`config.mk`:
```
export PLATFORM = asap7
export DESIGN_NAME = fixed_point_accumulator_flat
export DESIGN_NICKNAME = d
export VERILOG_FILES = /design/src/rtl/fixed_point_accumulator_if.sv /design/src/rtl/fixed_point_accumulator.sv /design/src/flat_wrapper.sv
export SDC_FILE = /design/constraint.sdc
export NUM_CORES = 1
export LEC_CHECK = 0
export ABC_AREA = 1
export BUFFER_PORTS_ARGS = -buffer_cell BUFx2_ASAP7_75t_R
export CORE_MARGIN = 0.75
export CORE_UTILIZATION = 57
export CORNER = BC
export DETAILED_ROUTE_END_ITERATION = 8
export GPL_TIMING_DRIVEN = 0
export PLACE_DENSITY = 0.88
export SKIP_CTS_REPAIR_TIMING = 1
export SYNTH_ARGS = -nofsm -noshare
export SYNTH_HDL_FRONTEND = slang
export SYNTH_SLANG_ARGS = --single-unit
```
`constraint.sdc`:
```
# times in ps, capacitances in fF
create_clock -name clk -period 260 [get_ports clk]
set_input_delay 13 -clock clk [delete_from_list [all_inputs] [get_ports clk]]
set_output_delay 13 -clock clk [all_outputs]
set_load 0.5 [all_outputs]
```
`src/rtl/fixed_point_accumulator_if.sv`:
```
// Product/result stream bundle for fixed_point_accumulator: product val/rdy in, result val/rdy out.
// The master side feeds products and consumes results; the accumulator itself is the slave.
interface fixed_point_accumulator_if #(
    parameter int n = 32
);
    logic         recv_val;
    logic         recv_rdy;
    logic [n-1:0] a;
    logic         send_val;
    logic         send_rdy;
    logic [n-1:0] c;
    logic         sat;

    modport master (
        output recv_val, a, send_rdy,
        input  recv_rdy, send_val, c, sat
    );

    modport slave (
        input  recv_val, a, send_rdy,
        output recv_rdy, send_val, c, sat
    );
endinterface

```
`src/rtl/fixed_point_accumulator.sv`:
```
// Streaming accumulator: sums each group of m n-bit products and emits the n-bit result over val/rdy.
// Define FIXED_POINT_ACCUMULATOR_SATURATE_EN to clip results to the n-bit range (else modular wrap).
module fixed_point_accumulator #(
    parameter int n    = 32,
    parameter int m    = 4,
    parameter bit sign = 1'b1
) (
    input  logic                          clk,
    input  logic                          reset,
    fixed_point_accumulator_if.slave      bus
);
    localparam int CW = $clog2(m) + 1;
    localparam int W  = n + $clog2(m) + 1;

    typedef enum logic {
        ACCUM = 1'b0,
        SEND  = 1'b1
    } state_t;

    state_t              state;
    state_t              state_nxt;
    logic signed [W-1:0] acc_p0;
    logic signed [W-1:0] sum_p0;
    logic [CW-1:0]       count_p0;
    logic [n-1:0]        c_p1;
    logic                sat_p1;
    logic                accept;
    logic                handshake;
    logic                last;
    logic [n:0]          res;

    function automatic logic signed [W-1:0] extend(input logic [n-1:0] x);
        if (sign)
            return {{(W-n){x[n-1]}}, x};
        else
            return {{(W-n){1'b0}}, x};
    endfunction

    // Returns {clipped, value}.
    function automatic logic [n:0] round_sat(input logic signed [W-1:0] s);
`ifdef FIXED_POINT_ACCUMULATOR_SATURATE_EN
        if (sign) begin
            // In range exactly when every bit above the n-bit sign position matches it.
            if ((&s[W-1:n-1]) || !(|s[W-1:n-1]))
                return {1'b0, s[n-1:0]};
            else if (s[W-1])
                return {1'b1, 1'b1, {(n-1){1'b0}}};
            else
                return {1'b1, 1'b0, {(n-1){1'b1}}};
        end else begin
            if (|s[W-1:n])
                return {1'b1, {n{1'b1}}};
            else
                return {1'b0, s[n-1:0]};
        end
`else
        return {1'b0, s[n-1:0]};
`endif
    endfunction

    always_ff @(posedge clk) begin
        if (reset)
            state <= ACCUM;
        else
            state <= state_nxt;
    end

    always_comb begin
        state_nxt    = state;
        bus.recv_rdy = (state == ACCUM);
        bus.send_val = (state == SEND);
        accept       = bus.recv_val && (state == ACCUM);
        handshake    = bus.send_rdy && (state == SEND);
        last         = (count_p0 == CW'(m - 1));
        sum_p0       = acc_p0 + extend(bus.a);
        res          = round_sat(sum_p0);
        if (accept && last)
            state_nxt = SEND;
        else if (handshake)
            state_nxt = ACCUM;
    end

    // Stage p0: running sum; stage p1: result registered on the group's final accept.
    always_ff @(posedge clk) begin
        if (reset) begin
            acc_p0   <= '0;
            count_p0 <= '0;
            c_p1     <= '0;
            sat_p1   <= 1'b0;
        end else if (accept) begin
            acc_p0   <= sum_p0;
            count_p0 <= count_p0 + 1'b1;
            if (last) begin
                c_p1   <= res[n-1:0];
                sat_p1 <= res[n];
            end
        end else if (handshake) begin
            acc_p0   <= '0;
            count_p0 <= '0;
        end
    end

    assign bus.c   = c_p1;
    assign bus.sat = sat_p1;
endmodule

```
`src/flat_wrapper.sv`:
```
// flat-port wrapper written by rule: the top's interface ports become plain ports
module fixed_point_accumulator_flat 
#(
    parameter int n    = 32,
    parameter int m    = 4,
    parameter bit sign = 1'b1
)
  (clk, reset, bus_recv_val, bus_a, bus_send_rdy, bus_recv_rdy, bus_send_val, bus_c, bus_sat);
  fixed_point_accumulator_if #(.n(n)) bus_i ();
  input  logic clk;
  input  logic reset;
  input wire logic [$bits(bus_i.recv_val)-1:0] bus_recv_val;
  input wire logic [$bits(bus_i.a)-1:0] bus_a;
  input wire logic [$bits(bus_i.send_rdy)-1:0] bus_send_rdy;
  output wire logic [$bits(bus_i.recv_rdy)-1:0] bus_recv_rdy;
  output wire logic [$bits(bus_i.send_val)-1:0] bus_send_val;
  output wire logic [$bits(bus_i.c)-1:0] bus_c;
  output wire logic [$bits(bus_i.sat)-1:0] bus_sat;
  assign bus_i.recv_val = bus_recv_val;
  assign bus_i.a = bus_a;
  assign bus_i.send_rdy = bus_send_rdy;
  assign bus_recv_rdy = bus_i.recv_rdy;
  assign bus_send_val = bus_i.send_val;
  assign bus_c = bus_i.c;
  assign bus_sat = bus_i.sat;
  fixed_point_accumulator #(.n(n), .m(m), .sign(sign)) u_core (.clk(clk), .reset(reset), .bus(bus_i));
endmodule
```
`asap7_excerpts/config.mk`:
```
# Some lines of asap7/config.mk
# A value set with ?= is a default, which the design's own settings replace.
export DONT_USE_CELLS          = *x1p*_ASAP7* *xp*_ASAP7*
export DONT_USE_CELLS          += SDF* ICG*
export IO_PLACER_H             ?= M4
export IO_PLACER_V             ?= M5
export PLACE_DENSITY ?= 0.60
export MIN_ROUTING_LAYER       ?= M2
export MIN_CLK_ROUTING_LAYER   ?= M4
export MAX_ROUTING_LAYER       ?= M7
```
`asap7_excerpts/tech.lef`:
```
# Some lines of asap7/lef/asap7_tech_1x_201209.lef
LAYER M1
  TYPE ROUTING ;
  DIRECTION VERTICAL ;
  PITCH 0.036 ;
  WIDTH 0.018 ;
END M1
LAYER M2
  TYPE ROUTING ;
  DIRECTION HORIZONTAL ;
  WIDTH 0.018 ;
  PITCH 0.045 0.036 ;
END M2
LAYER M3
  TYPE ROUTING ;
  DIRECTION VERTICAL ;
  PITCH 0.036 ;
  WIDTH 0.018 ;
END M3
LAYER M4
  TYPE ROUTING ;
  DIRECTION HORIZONTAL ;
  PITCH 0.048 ;
  WIDTH 0.024 ;
END M4
LAYER M5
  TYPE ROUTING ;
  DIRECTION VERTICAL ;
  PITCH 0.048 ;
  WIDTH 0.024 ;
END M5
LAYER M6
  TYPE ROUTING ;
  DIRECTION HORIZONTAL ;
  PITCH 0.064 ;
  WIDTH 0.032 ;
END M6
LAYER M7
  TYPE ROUTING ;
  DIRECTION VERTICAL ;
  PITCH 0.064 ;
  WIDTH 0.032 ;
  TYPE ROUTING ;
  DIRECTION VERTICAL ;
END M7
# Some lines of asap7/lef/asap7sc7p5t_28_R_1x_220121a.lef
SITE asap7sc7p5t
  CLASS CORE ;
  SIZE 0.054 BY 0.270 ;
END asap7sc7p5t
```
`asap7_excerpts/setRC.tcl`:
```
# Some lines of asap7/setRC.tcl
# Resistance in kohm and capacitance in fF, per um of wire. Final timing uses extracted values instead.
set_layer_rc -layer M2 -resistance 4.62311E-02 -capacitance 1.84542E-01
set_layer_rc -layer M3 -resistance 3.63251E-02 -capacitance 1.53955E-01
set_layer_rc -layer M4 -resistance 2.03083E-02 -capacitance 1.89434E-01
set_layer_rc -layer M5 -resistance 1.93005E-02 -capacitance 1.71593E-01
set_layer_rc -layer M6 -resistance 1.18619E-02 -capacitance 1.76146E-01
set_layer_rc -layer M7 -resistance 1.25311E-02 -capacitance 1.47030E-01
set_wire_rc -signal -resistance 3.23151E-02 -capacitance 1.73323E-01
set_wire_rc -clock -resistance 5.13971E-02 -capacitance 1.44549E-01
```
`asap7_excerpts/cells.lib`:
```
/* Parts of the Liberty data used for synthesis and timing (excerpt, values as in the source). It
   holds, for a selection of cell families, the type with the most instances after synthesis (run
   1). Some cells of the worst setup path after layout (run 1) are included. Delay tables are given
   for some arcs of that path. Units and nominal conditions, the same in each file, are given once.
   Everything else is left out. */
/* asap7/lib/NLDM/asap7sc7p5t_AO_RVT_FF_nldm_211120.lib.gz */
library (asap7sc7p5t_AO_RVT_FF_nldm_211120) {
  delay_model : table_lookup;
  capacitive_load_unit (1,ff);
  leakage_power_unit : "1pW";
  time_unit : "1ps";
  voltage_unit : "1V";
  nom_temperature : 0;
  nom_voltage : 0.77;
  operating_conditions (PVT_0P77V_0C) {
    process : 1;
    temperature : 0;
    voltage : 0.77;
  }
  cell (AOI21x1_ASAP7_75t_R) {
    area : 0.11664;
    leakage_power () {
      value : 80.7926;
    }
    pin (Y) {
      direction : output;
      function : "(!A1 * !B) + (!A2 * !B)";
    }
    pin (A1) {
      direction : input;
      capacitance : 1.23979;
    }
    pin (A2) {
      direction : input;
      capacitance : 1.08977;
    }
    pin (B) {
      direction : input;
      capacitance : 1.24162;
    }
  }
}
/* asap7/lib/NLDM/asap7sc7p5t_INVBUF_RVT_FF_nldm_220122.lib.gz */
library (asap7sc7p5t_INVBUF_RVT_FF_nldm_211120) {
  lu_table_template (delay_template_7x7_x1) {
    variable_1 : input_net_transition;
    variable_2 : total_output_net_capacitance;
  }
  cell (INVx1_ASAP7_75t_R) {
    area : 0.04374;
    leakage_power () {
      value : 32.6162;
    }
    pin (Y) {
      direction : output;
      function : "!A";
      timing () {
        related_pin : "A";
        timing_sense : negative_unate;
        timing_type : combinational;
        cell_fall (delay_template_7x7_x1) {
          index_1 ("5, 10, 20, 40, 80, 160, 320");
          index_2 ("0.72, 1.44, 2.88, 5.76, 11.52, 23.04, 46.08");
          values ( \
            "4.69356, 6.37879, 9.72935, 16.3992, 29.7051, 56.2699, 109.458", \
            "5.91043, 7.93671, 11.3697, 17.9746, 31.2557, 57.8164, 110.967", \
            "7.4414, 10.1602, 14.3589, 21.2492, 34.4354, 61.0358, 114.182", \
            "9.35102, 13.0167, 18.6943, 27.2499, 40.9069, 67.4718, 120.526", \
            "11.6061, 16.525, 24.021, 35.6269, 53.035, 80.1167, 133.667", \
            "14.0438, 20.6049, 30.6629, 45.8437, 69.4384, 104.651, 159.314", \
            "15.9662, 24.7547, 38.2493, 58.9832, 90.5531, 137.12, 207.424" \
          );
        }
      }
    }
    pin (A) {
      direction : input;
      capacitance : 0.683716;
    }
  }
}
/* asap7/lib/NLDM/asap7sc7p5t_SIMPLE_RVT_FF_nldm_211120.lib.gz */
library (asap7sc7p5t_SIMPLE_RVT_FF_nldm_250407) {
  lu_table_template (delay_template_7x7) {
    variable_1 : input_net_transition;
    variable_2 : total_output_net_capacitance;
  }
  cell (NAND2x1_ASAP7_75t_R) {
    area : 0.08748;
    cell_leakage_power : 73.0228;
    leakage_power () {
      value : 73.0228;
    }
    pin (Y) {
      direction : output;
      function : "(!A) + (!B)";
    }
    pin (A) {
      direction : input;
      capacitance : 1.07898;
    }
    pin (B) {
      direction : input;
      capacitance : 1.08055;
    }
  }
  cell (NAND3x1_ASAP7_75t_R) {
    area : 0.16038;
    pin (Y) {
      direction : output;
      function : "(!A) + (!B) + (!C)";
      timing () {
        related_pin : "A";
        timing_sense : negative_unate;
        timing_type : combinational;
        cell_rise (delay_template_7x7) {
          index_1 ("5, 10, 20, 40, 80, 160, 320");
          index_2 ("0.72, 1.44, 2.88, 5.76, 11.52, 23.04, 46.08");
          values ( \
            "7.12961, 9.28674, 13.3664, 21.1675, 36.4305, 66.7343, 127.234", \
            "8.72899, 10.8343, 14.9172, 22.7867, 38.1283, 68.4893, 129.019", \
            "11.1919, 13.8669, 18.2093, 26.0992, 41.4956, 71.9561, 132.534", \
            "14.7761, 18.2424, 23.8799, 32.908, 48.3704, 78.898, 139.546", \
            "20.2389, 24.7138, 32.1917, 43.9108, 62.196, 92.8937, 153.411", \
            "28.9161, 34.7815, 44.5006, 59.8166, 83.8355, 120.64, 181.924", \
            "43.3181, 50.9037, 63.4919, 83.7438, 115.192, 163.625, 237.752" \
          );
        }
      }
    }
    pin (A) {
      direction : input;
      capacitance : 1.42068;
    }
    pin (B) {
      direction : input;
      capacitance : 1.38196;
    }
    pin (C) {
      direction : input;
      capacitance : 1.33341;
    }
  }
  cell (XOR2x2_ASAP7_75t_R) {
    area : 0.16038;
    pin (Y) {
      direction : output;
      function : "(A * !B) + (!A * B)";
      timing () {
        related_pin : "A";
        timing_sense : non_unate;
        timing_type : combinational;
        cell_rise (delay_template_7x7) {
          index_1 ("5, 10, 20, 40, 80, 160, 320");
          index_2 ("1.44, 2.88, 5.76, 11.52, 23.04, 46.08, 92.16");
          values ( \
            "23.4709, 26.0977, 30.5693, 38.6187, 54.0005, 84.4399, 145.205", \
            "24.9618, 27.5928, 32.0635, 40.1134, 55.4939, 85.9426, 146.701", \
            "27.5547, 30.1879, 34.6614, 42.7134, 58.1006, 88.5449, 149.304", \
            "31.3886, 34.001, 38.463, 46.5056, 61.9142, 92.3565, 153.093", \
            "37.0121, 39.6316, 44.0942, 52.1406, 67.5065, 97.9539, 158.701", \
            "45.4209, 48.0438, 52.5235, 60.5976, 75.9754, 106.402, 167.142", \
            "58.165, 60.816, 65.3113, 73.4073, 88.825, 119.302, 180.009" \
          );
        }
      }
    }
    pin (A) {
      direction : input;
      capacitance : 0.995826;
    }
    pin (B) {
      direction : input;
      capacitance : 1.08174;
    }
  }
}
```
## Use of the excerpt's cells after synthesis (run 1)

Instances and area:

| library cell | number | area (um2) |
|---|---|---|
| INVx1 | 142 | 6.211 |
| NAND2x1 | 116 | 10.148 |
| AOI21x1 | 107 | 12.480 |
| XOR2x2 | 37 | 5.934 |
| NAND3x1 | 2 | 0.321 |
| other types (23) | 508 | 67.724 |
| total | 912 | 102.818 |

## Slew, load and delay along the final worst setup path (run 1)

Extracted parasitics: loads include the wires, and delays are computed at the effective capacitance, not at the whole load.

- Path type: reg2reg
- Clock arrival at the launching flip-flop: 48.2 ps

Arcs:

| library cell | pins | edge in and out | input wire delay (ps) | input slew (ps) | fanout | load capacitance (fF) | arc delay (ps) |
|---|---|---|---|---|---|---|---|
| DFFHQNx1 | CLK to QN | rise to rise | 0.0 | 18.5 | 2 | 2.16 | 43.5 |
| INVx2 | A to Y | rise to fall | 0.1 | 21.9 | 3 | 3.05 | 10.2 |
| NAND2x1 | B to Y | fall to rise | 0.2 | 13.0 | 2 | 2.03 | 12.4 |
| INVx1 | A to Y | rise to fall | 0.1 | 17.9 | 1 | 2.14 | 11.6 |
| FAx1 | A to CON | fall to rise | 0.1 | 15.0 | 3 | 3.10 | 29.0 |
| INVx1 | A to Y | rise to fall | 0.4 | 50.7 | 2 | 2.45 | 18.1 |
| NAND3x1 | A to Y | fall to rise | 0.3 | 23.7 | 2 | 2.26 | 17.2 |
| AOI21x1 | A2 to Y | rise to fall | 0.2 | 23.1 | 4 | 6.56 | 20.9 |
| NAND2x2 | A to Y | fall to rise | 1.4 | 36.0 | 3 | 3.67 | 19.8 |
| NAND2x1 | B to Y | rise to fall | 0.2 | 22.4 | 1 | 1.37 | 9.9 |
| XOR2x2 | A to Y | fall to rise | 0.2 | 12.9 | 2 | 1.97 | 26.6 |
| NAND2x1 | B to Y | rise to fall | 0.1 | 11.2 | 1 | 1.14 | 7.4 |
| AOI21x1 | A2 to Y | fall to rise | 0.1 | 11.0 | 1 | 0.71 | 8.9 |

- Data arrival time: 287.3 ps
- Data required time: 295.2 ps
- Slack: 7.9 ps

==> results of run 1 <==
[layout make-up]
cell class / instances / area [um^2] / area share [%]
flip-flops and latches: 68 / 19.83 / 17.47
repair buffers: 76 / 5.599 / 4.933
inverters: 160 / 7.305 / 6.436
clock inverters: 1 / 0.07290 / 0.06423
plain buffers: 21 / 1.633 / 1.439
clock buffers: 15 / 2.129 / 1.876
well taps: 98 / 2.858 / 2.518
tie cells: 1 / 0.04374 / 0.03854
multi-input cells: 662 / 74.02 / 65.22
[report_power, final]
group,switching (W),internal (W)
clock,0.000148,0.000210
sequential,0.0000391,0.000431
combinational,0.000449,0.000277
total,0.000636,0.000918
[cells in the final DEF, fill, tap and decap left out, types with 10 or more instances in the layout]
cell | Yosys | layout
INVx1 | 142 | 141
NAND2x1 | 116 | 116
AO21x1 | 29 | 29
AND2x2 | 31 | 31
XNOR2x2 | 21 | 21
NOR2x1 | 100 | 100
XOR2x2 | 37 | 37
AOI21x1 | 107 | 107
NAND2x2 | 29 | 29
OA21x2 | 36 | 36
DFFHQNx1 | 68 | 68
INVx2 | 16 | 17
XNOR2x1 | 10 | 10
OAI21x1 | 101 | 101
NOR3x1 | 11 | 11
BUFx2 | 18 | 91
NOR2x2 | 22 | 22
[flip-flops by register name, summed over array words and instances, names as in the netlist]
| register | count |
|---|---|
| u_core.acc_p0 | 32 |
| u_core.bus.c | 32 |
| u_core.count_p0 | 3 |
| u_core.bus.send_val | 1 |
[kinds of logic (layout without fill, tap and decap cells)]
| family | Yosys count | count (layout) |
|---|---|---|
| xor gates and xnor gates | 70 | 70 |
| AOI/OAI and AO/OA | 278 | 278 |
| and+or+nand+nor | 313 | 313 |
| other | 1 | 1 |
| DFF | 68 | 68 |
| buffers and inverters | 181 | 273 |
| adders and majority gates | 1 | 1 |
[layer usage]
metal  GRT usage, %  part of all wire [%]  vias up
M1                -                     -     3011
M2            24.01                    36     3950
M7                0                     0        -
M3            24.79                    53      328
M5            3.217                   3.4        0
M6                0                     0        0
M4            2.290                   8.3       68
[worst max-delay path by stage]
stage / endpoint / slack, ps / depth (start not counted) / startpoint
after floorplan: u_core.bus.c[14] / 21 / 11 / u_core.acc_p0[0]
after global placement: u_core.acc_p0[10] / 2 / 11 / u_core.acc_p0[0]
after detailed placement: u_core.acc_p0[10] / -0.5 / 11 / u_core.acc_p0[0]
after CTS: u_core.acc_p0[14] / -2 / 12 / u_core.acc_p0[0]
after global routing: u_core.acc_p0[14] / 2 / 12 / u_core.acc_p0[0]
final: u_core.acc_p0[14] / 8 / 12 / u_core.acc_p0[0]
[cells in the mapped netlist, types with 2 or more instances]
| cell | instances | area [um^2] |
|---|---|---|
| OAI21x1 | 101 | 11.78 |
| INVx1 | 142 | 6.211 |
| NOR3x1 | 11 | 1.764 |
| BUFx5 | 2 | 0.2333 |
| AND3x1 | 2 | 0.1750 |
| XNOR2x1 | 10 | 1.750 |
| NOR2x1 | 100 | 8.748 |
| NOR2x2 | 22 | 3.208 |
| XNOR2x2 | 21 | 3.368 |
| INVx2 | 16 | 0.9331 |
| NAND2x2 | 29 | 4.228 |
| BUFx2 | 18 | 1.312 |
| NAND2x1 | 116 | 10.15 |
| AND2x2 | 31 | 2.712 |
| NAND3x1 | 2 | 0.3208 |
| OA21x2 | 36 | 3.674 |
| INVx3 | 2 | 0.1458 |
| DFFHQNx1 | 68 | 19.83 |
| XOR2x2 | 37 | 5.934 |
| AO32x1 | 3 | 0.3499 |
| AO21x1 | 29 | 2.537 |
| XOR2x1 | 2 | 0.3499 |
| AOI21x1 | 107 | 12.48 |
[critical path, delay by kind of cell, from the launching register on]
family / cells / cell delay [ps]
flops: 1 / 43
buf+inv: 3 / 40
compound gates: 2 / 30
fa+ha+maj: 1 / 29
simple gates: 5 / 67
xor+xnor: 1 / 27
[per-stage QoR]
stage / hold WS [ps] / setup WS [ps] / instance area (um^2) / setup TNS, ps / utilization (%)
final: 4.665 / 7.865 / 113.5 / 0 / 64.06
after global routing: 3.217 / 1.696 / 113.5 / 0 / 64.06
after CTS: -14.99 / -2.460 / 112.8 / -2.460 / 63.64
after detailed placement: 38.16 / -0.4900 / 110.6 / -0.4900 / 62.40
after global placement: 37.46 / 1.570 / 110.6 / 0 / 62.40
after floorplan: 22.69 / 20.89 / 102.8 / 0 / -
==> summary.txt, run 1 <==
STA
  • Crit share post-route: roughly 97%
  • RSZ-0062 raised after global routing: false
  • Highest clock rate: roughly 4000 MHz
  • Final Hold Viols: 0
  • Setup violators final: 0
  • Tmin final: approximately 250 ps
  • Slew Limit Fails: 0
  • Clk_skew: ~3.9 ps
  • Worst relative slew slack: around 83%
  • Slew @ Worst Pin: 54.47 ps

Placement
  • IO Port Bufs: between 60 and 70
  • GPL Wtd Cong: 0.6332
  • Placed insts: 1077
  • Detailed-placement wirelength estimate: ~1800 um

Routing
  • DRC: 0
  • WL M3: ~1100 um
  • Vias: between 7000 and 8000
  • M4 wire length: 166 um
  • WL final: 2000 um
  • Wire length on M2: 713 um
  • Routed WL per cell: between 1.5 and 2 um
  • First-pass DRT Iterations: 4
  • Detail Route Antenna Nets: 0
  • DR iter-0 viols: roughly 130
  • Vias/cell: around 6.7

Finish
  • Layout Cells excl Fill: 1102
  • Share of cells above drive strength 1: just over 30%
  • Fill count: 973
  • Area growth, synth to finish: 10.38%
  • Antenna diode count: 0
  • Nets: between 1000 and 1500

Setup path
  • R2R depth: 12
  • Startpoint types: flop
  • Critical Path RT: 295 ps
  • Worst r2r src: u_core.acc_p0[0]
  • CP Max Fanout: 4
  • Data arrival, critical path: 287 ps
  • R2r endpoint: u_core.acc_p0[14]
  • CP max stage delay: around 44 ps
  • Worst Setup Path Type: reg2reg
  • Crit-path most repeated cell: NAND2x1
  • Reg2Reg Setup Slack: just under 8 ps
  • CP max-delay cell: DFFHQNx1
  • CP cell instances: INVx2, NAND2x1, INVx1, FAx1, INVx1, NAND3x1, AOI21x1, NAND2x2, NAND2x1, XOR2x2, NAND2x1, AOI21x1
  • CP endpoint kind: flop

Yosys
  • Largest family of logic cells by synthesized area: simple AND/OR/NAND/NOR gates
  • Most used DFF post-synth: DFFHQNx1
  • Post-synth cell types: 28
  • Avg Cell Area, Syn: 0.1127 um^2
  • Asr flop ratio synth: 0%
  • Synth Warn #: 1
  • Yosys reg bits: 68
  • Post-synthesis compound-gate area fraction: about 30%
  • Post-synthesis cell count: around 900
  • Fraction of the mapped netlist area in adder cells: less than 1%
  • Simple-gate portion of the synthesized area: 30.45%
  • Post-Synthesis Cell Area: slightly above 100 um^2
  • Synth Net Count: 949
  • Post-synthesis sequential area ratio: 19.29%
  • Xor/xnor cell area share of the yosys netlist: between 10% and 20%

Die
  • DIE HEIGHT: ~15 um
  • Row Count: 49
  • Initial Util: 58.03%
  • Die X-Extent: around 15 um
  • I/O pin total: 71
  • Die area: between 200 and 250 um^2
  • Core area: between 150 and 200 um^2

Power
  • Max VDD drop: around 0.004 V
  • Pleak: 74.47 nW
  • Pwr dens: roughly 14000 mW/mm^2
  • Post-route total power: between 0.0015 and 0.002 W

Run status
  • Outcome: complete, no violations

Global route
  • Largest net degree at the start of global routing: 12
  • Number of global-route vias before repair: roughly 7200
  • Total global-route track usage: a little under an eighth
  • Global-route wire length before repair: approximately 3300 um
  • Total grt overflow: 0

Clock tree
  • Num CTS Buffers: 9
  • Clk pin slew, worst setup/hold paths: 19 ps
  • CTS tree: built
  • Max Root-Sink Buffers: 2
  • # clock sinks: 68
  • Maximum level of the CTS H-tree: 3
  • Clock Latency Late Sink: 48 ps
  • Clock root cell: BUFx4

Worst hold path
  • HP Start: bus_a[31]
  • Hold depth: 5
  • Hold Path Sink: u_core.bus.c[31]
  • HP Class: in2reg

Job
  • Max Cap Viol: 0
Power figures use the tool's default switching activity.
==> run 2: changes to the inputs <==
CORE_ASPECT_RATIO = 0.8   (was not set)
==> run 2 against run 1 <==
Effect of this change:
- sequential power about the same
- sequential cell count unchanged
- worst setup slack improved by 2.2 ps
- die area increased by 0.11%
- clock skew about the same
- first-iteration DRC count decreased by 45%
- routed wire length increased by 4.7%
- critical path type unchanged
- via count increased by 3.2%
==> summary.txt, run 2 (synthesis gave the netlist of run 1 again) <==
Run status
  • Outcome: complete, no violations

STA
  • Highest clock rate: 4002 MHz
  • Tmin final: about 250 ps
  • RSZ-0062 raised after global routing: false
  • Worst relative slew slack: ~84%
  • Slew @ Worst Pin: roughly 51 ps
  • Hold_ws: approximately 3.9 ps
  • Slew Limit Fails: 0
  • Crit share post-route: around 96%
  • Setup violators final: 0
  • Clk_skew: 3.839 ps
  • Final Hold Viols: 0

Power
  • Internal Power: 0.0009531 W
  • Max VDD drop: roughly 0.0056 V
  • Share of power burned in registers: around 29%
  • Post-route total power: 0.001614 W
  • Pleak: ~75 nW
  • Clock power frac: 25.8%
  • Pwr dens: around 14000 mW/mm^2
  • Net Sw Power: roughly 0.00066 W
  • Combinational Power Share: a little under half
  • Sw Share: about two fifths

Job
  • Max Cap Viol: 0

Placement
  • GPL Wtd Cong: about 0.64
  • Detailed-placement wirelength estimate: ~1800 um
  • IO Port Bufs: 67
  • Placed insts: around 1100

Global route
  • Global-route wire length before repair: roughly 3300 um
  • Largest net degree at the start of global routing: 14
  • Total grt overflow: 0
  • Total global-route track usage: about an eighth
  • Number of global-route vias before repair: 6982

Setup path
  • Startpoint types: flop
  • Critical Path RT: 298 ps
  • Data arrival, critical path: 288 ps
  • R2R depth: 12
  • CP endpoint kind: flop
  • Worst Setup Path Type: reg2reg
  • CP Max Fanout: 4
  • R2r endpoint: u_core.acc_p0[14]
  • Worst r2r src: u_core.acc_p0[0]
  • Reg2Reg Setup Slack: between 10 and 15 ps

Worst hold path
  • HP Start: bus_a[31]
  • HP Class: in2reg
  • Hold Path Sink: u_core.bus.c[31]
  • Hold depth: 5

Routing
  • First-pass DRT Iterations: 3
  • Routed WL per cell: 1.917 um
  • WL M3: a little over 900 um
  • Vias/cell: between 6 and 7
  • Vias: 7590
  • Detail Route Antenna Nets: 0
  • Wire length on M2: 835 um
  • DR iter-0 viols: 69
  • WL final: between 2000 and 2500 um
  • M4 wire length: 307 um
  • DRC: 0

Clock tree
  • Clock root cell: BUFx4
  • # clock sinks: 68
  • Clk pin slew, worst setup/hold paths: 20 ps
  • Num CTS Buffers: 9
  • Maximum level of the CTS H-tree: 3
  • Max Root-Sink Buffers: 2
  • Clock Latency Late Sink: a little over 50 ps
  • CTS tree: built

Finish
  • Layout Cells excl Fill: 1092
  • Most frequent cells in the layout: INVx1, NAND2x1, AOI21x1, OAI21x1, NOR2x1
  • Antenna diode count: 0
  • Fill count: between 900 and 1000
  • Area growth, synth to finish: 10.66%
  • Share of cells above drive strength 1: a little under a third
  • Most common cell after layout, fill and taps aside: INVx1
  • Footprint of the multi-input gates: around 74 um^2
  • Nets: around 1000
  • Storage element area: ~20 um^2

Die
  • DIE HEIGHT: ~14 um
  • Die X-Extent: about 17 um
  • Initial Util: slightly below 60%
  • I/O pin total: 71
  • Die area: about 220 um^2
  • Core area: roughly 180 um^2
  • Row Count: 44
[run 2: per-stage QoR]
step / setup slack, ps / utilization (%) / TNS (ps) / cell area (um^2)
CTS: -5.855 / 63.62 / -13.54 / 113.1
detailed placement: -1.043 / 62.05 / -1.581 / 110.3
global placement: 2.526 / 62.05 / 0 / 110.3
finish: 10.10 / 64.03 / 0 / 113.8
floorplan: 20.89 / - / 0 / 102.8
global route: 2.628 / 64.03 / 0 / 113.8
[run 2: how the worst max path moves through the flow]
stage / startpoint / endpoint / slack [ps] / depth (start not counted)
CTS: u_core.acc_p0[0] / u_core.acc_p0[14] / -6 / 12
detailed placement: u_core.acc_p0[0] / u_core.bus.c[14] / -1 / 11
finish: u_core.acc_p0[0] / u_core.acc_p0[14] / 10 / 12
global placement: u_core.acc_p0[0] / u_core.bus.c[14] / 3 / 11
floorplan: u_core.acc_p0[0] / u_core.bus.c[14] / 21 / 11
global route: u_core.acc_p0[0] / u_core.acc_p0[14] / 3 / 12
[run 2: layout make-up]
class	instances	area share, %
multi-input cells	662	65.06
flip-flops and latches	68	17.43
inverters	160	6.420
repair buffers	76	4.921
well taps	88	2.255
clock buffers	13	1.986
plain buffers	21	1.435
clock inverters	3	0.4613
tie cells	1	0.03844
[run 2: critical path: stages, from the launching register on]
cell and delay (ps):
DFFHQNx1 44, INVx2 10, NAND2x1 12, INVx1 11, FAx1 28, INVx1 17, NAND3x1 17, AOI21x1 20
NAND2x2 20, NAND2x1 9, XOR2x2 28, NAND2x1 8, AOI21x1 9
[run 2: layer usage]
metal	GRT usage (%)	share of wire (%)	up-vias
M7	0	0	-
M6	0	0	0
M5	1.873	1.8	0
M4	3.758	15	48
M3	21.33	44	472
M2	30.72	40	4060
M1	-	-	3010
[run 2: power by group through the flow]
stage	sequential [W]	combinational [W]	clock [W]
finish	0.000469	0.000728	0.000417
global route	0.000471	0.000757	0.000431
CTS	0.000470	0.000722	0.000419
detailed placement	0.000484	0.000719	0
global placement	0.000484	0.000712	0
floorplan	0.000481	0.000637	0
==> run 3: changes to the inputs <==
RECOVER_POWER = 100   (was not set)
==> run 3 against run 2 <==
Effect of this change:
- cell area decreased by 0.33%
- worst hold slack improved by 0.059 ps
- clock skew decreased by 0.27 ps
- count of clock-buffer cells in the layout unchanged
==> summary.txt, run 3 (synthesis gave the netlist of run 1 again) <==
Routing
  • Detail Route Antenna Nets: 0
  • DRC: 0
  • Vias: around 7600
  • Routed WL per cell: between 1.5 and 2 um
  • WL final: roughly 2100 um
  • Vias/cell: ~7
  • First-pass DRT Iterations: 3
  • DR iter-0 viols: between 90 and 100

Setup path
  • CP endpoint kind: flop
  • R2r endpoint: u_core.acc_p0[14]
  • Buf/Inv on CP: 3
  • CP max stage delay: around 44 ps
  • CP cell instances: INVx2, NAND2x1, INVx1, FAx1, INVx1, NAND3x1, AOI21x1, NAND2x2, NAND2x1, XOR2x2, NAND2x1, AOI21x1
  • Startpoint types: flop
  • Delay-heaviest family, CP: simple AND/OR/NAND/NOR gates
  • Levels on crit path: 12
  • Critical Path RT: around 300 ps
  • Data arrival, critical path: 287 ps
  • Worst r2r src: u_core.acc_p0[0]
  • Crit-path most repeated cell: NAND2x1
  • Worst Setup Path Type: reg2reg
  • CP max-delay cell: DFFHQNx1
  • R2R depth: 12
  • Reg2Reg Setup Slack: ~11 ps
  • CP Max Fanout: 4

Job
  • Max Cap Viol: 0

Global route
  • Number of global-route vias before repair: about 7000
  • Total grt overflow: 0
  • Top Usage Layer GRT: M2
  • Largest net degree at the start of global routing: 14
  • GR M2 Demand/Resource: between 30% and 40%
  • Total global-route track usage: a little under an eighth
  • Global-route wire length before repair: between 3000 and 4000 um
  • M3 Use GR: 21.33%
  • M4 Use GR: roughly 3.8%

Run status
  • Outcome: complete, no violations

Die
  • Die area: approximately 220 um^2
  • Die X-Extent: approximately 17 um
  • Row Count: 44
  • Initial Util: 57.86%
  • DIE HEIGHT: ~14 um
  • Core area: ~180 um^2
  • I/O pin total: 71

STA
  • Worst relative slew slack: roughly 84%
  • Tmin final: 249.3 ps
  • Post-route setup TNS: 0 ps
  • Slew Limit Fails: 0
  • Clk_skew: around 3.6 ps
  • Slew @ Worst Pin: about 51 ps
  • Final Hold Viols: 0
  • RSZ-0062 raised after global routing: false
  • Highest clock rate: ~4000 MHz
  • Setup violators final: 0
  • Crit share post-route: a little over nine tenths

Finish
  • Antenna diode count: 0
  • Most common cell after layout, fill and taps aside: INVx1
  • Nets: just over 1000
  • Final instance area: 113.4 um^2
  • Final Core Density: 63.82%
  • Share of cells above drive strength 1: between 30% and 40%
  • Area growth, synth to finish: 10.29%
  • Most frequent cells in the layout: INVx1, NAND2x1, AOI21x1, NOR2x1, OAI21x1

Power
  • Pwr dens: 14200 mW/mm^2
  • Post-route total power: 0.001610 W
  • Max VDD drop: 0.005642 V
  • Pleak: 74.56 nW

Worst hold path
  • HP Start: reset
  • Hold Path Sink: u_core.bus.c[15]
  • Hold depth: 4
  • HP Class: in2reg

Clock tree
  • Maximum level of the CTS H-tree: 3
  • # clock sinks: 68
  • Clk pin slew, worst setup/hold paths: 20 ps
  • Max Root-Sink Buffers: 2
  • CTS tree: built
  • Clock root cell: BUFx4
  • Clock Latency Late Sink: 50 ps
  • Num CTS Buffers: 9

Placement
  • Detailed-placement wirelength estimate: 1772 um
  • GPL Wtd Cong: between 0.6 and 0.7
  • Area after DPL: 110.3 um^2
  • IO Port Bufs: 67
## run 3: per-stage QoR
step | hold WS (ps) | std cells | worst slack [ps]
after detailed placement | 37.93 | 1067 | -1.043
after floorplan | 22.69 | 912 | 20.89
after CTS | -18.36 | 1083 | -5.855
after global routing | 3.148 | 1092 | 3.690
final | 3.985 | 1092 | 10.67
after global placement | 37.25 | 1067 | 2.526
## run 3: worst max-delay path by stage
stage / endpoint / slack, ps / start
floorplan: u_core.bus.c[14] / 21 / u_core.acc_p0[0]
global placement: u_core.bus.c[14] / 3 / u_core.acc_p0[0]
detailed placement: u_core.bus.c[14] / -1 / u_core.acc_p0[0]
CTS: u_core.acc_p0[14] / -6 / u_core.acc_p0[0]
global route: u_core.acc_p0[14] / 4 / u_core.acc_p0[0]
finish: u_core.acc_p0[14] / 11 / u_core.acc_p0[0]
## run 3: layout make-up
| class | count | area (um^2) |
|---|---|---|
| clock buffers | 13 | 2.260 |
| inverters | 160 | 7.305 |
| well taps | 88 | 2.566 |
| plain buffers | 21 | 1.633 |
| fillers | 967 | 64.30 |
| flip-flops and latches | 68 | 19.83 |
| multi-input cells | 662 | 73.67 |
| repair buffers | 76 | 5.570 |
| tie cells | 1 | 0.04374 |
| clock inverters | 3 | 0.5249 |
## run 3: worst min-delay path, cell delays in order
cell and delay, ps:
BUFx2 10, BUFx2 21, AO21x1 15, AOI21x1 6
## run 3: routing by layer
layer / wire, um / part of all wire (%)
M2: 838 / 40
M3: 911 / 44
M4: 306 / 15
M5: 36 / 1.7
M6: 0 / 0
M7: 0 / 0
## run 3: where the power goes
part           switching (W)  total [W]  internal, W  leakage (nW)
registers          0.0000389   0.000469     0.000430          11.1
clock network       0.000172   0.000417     0.000246          2.31
logic               0.000447   0.000723     0.000276          61.1
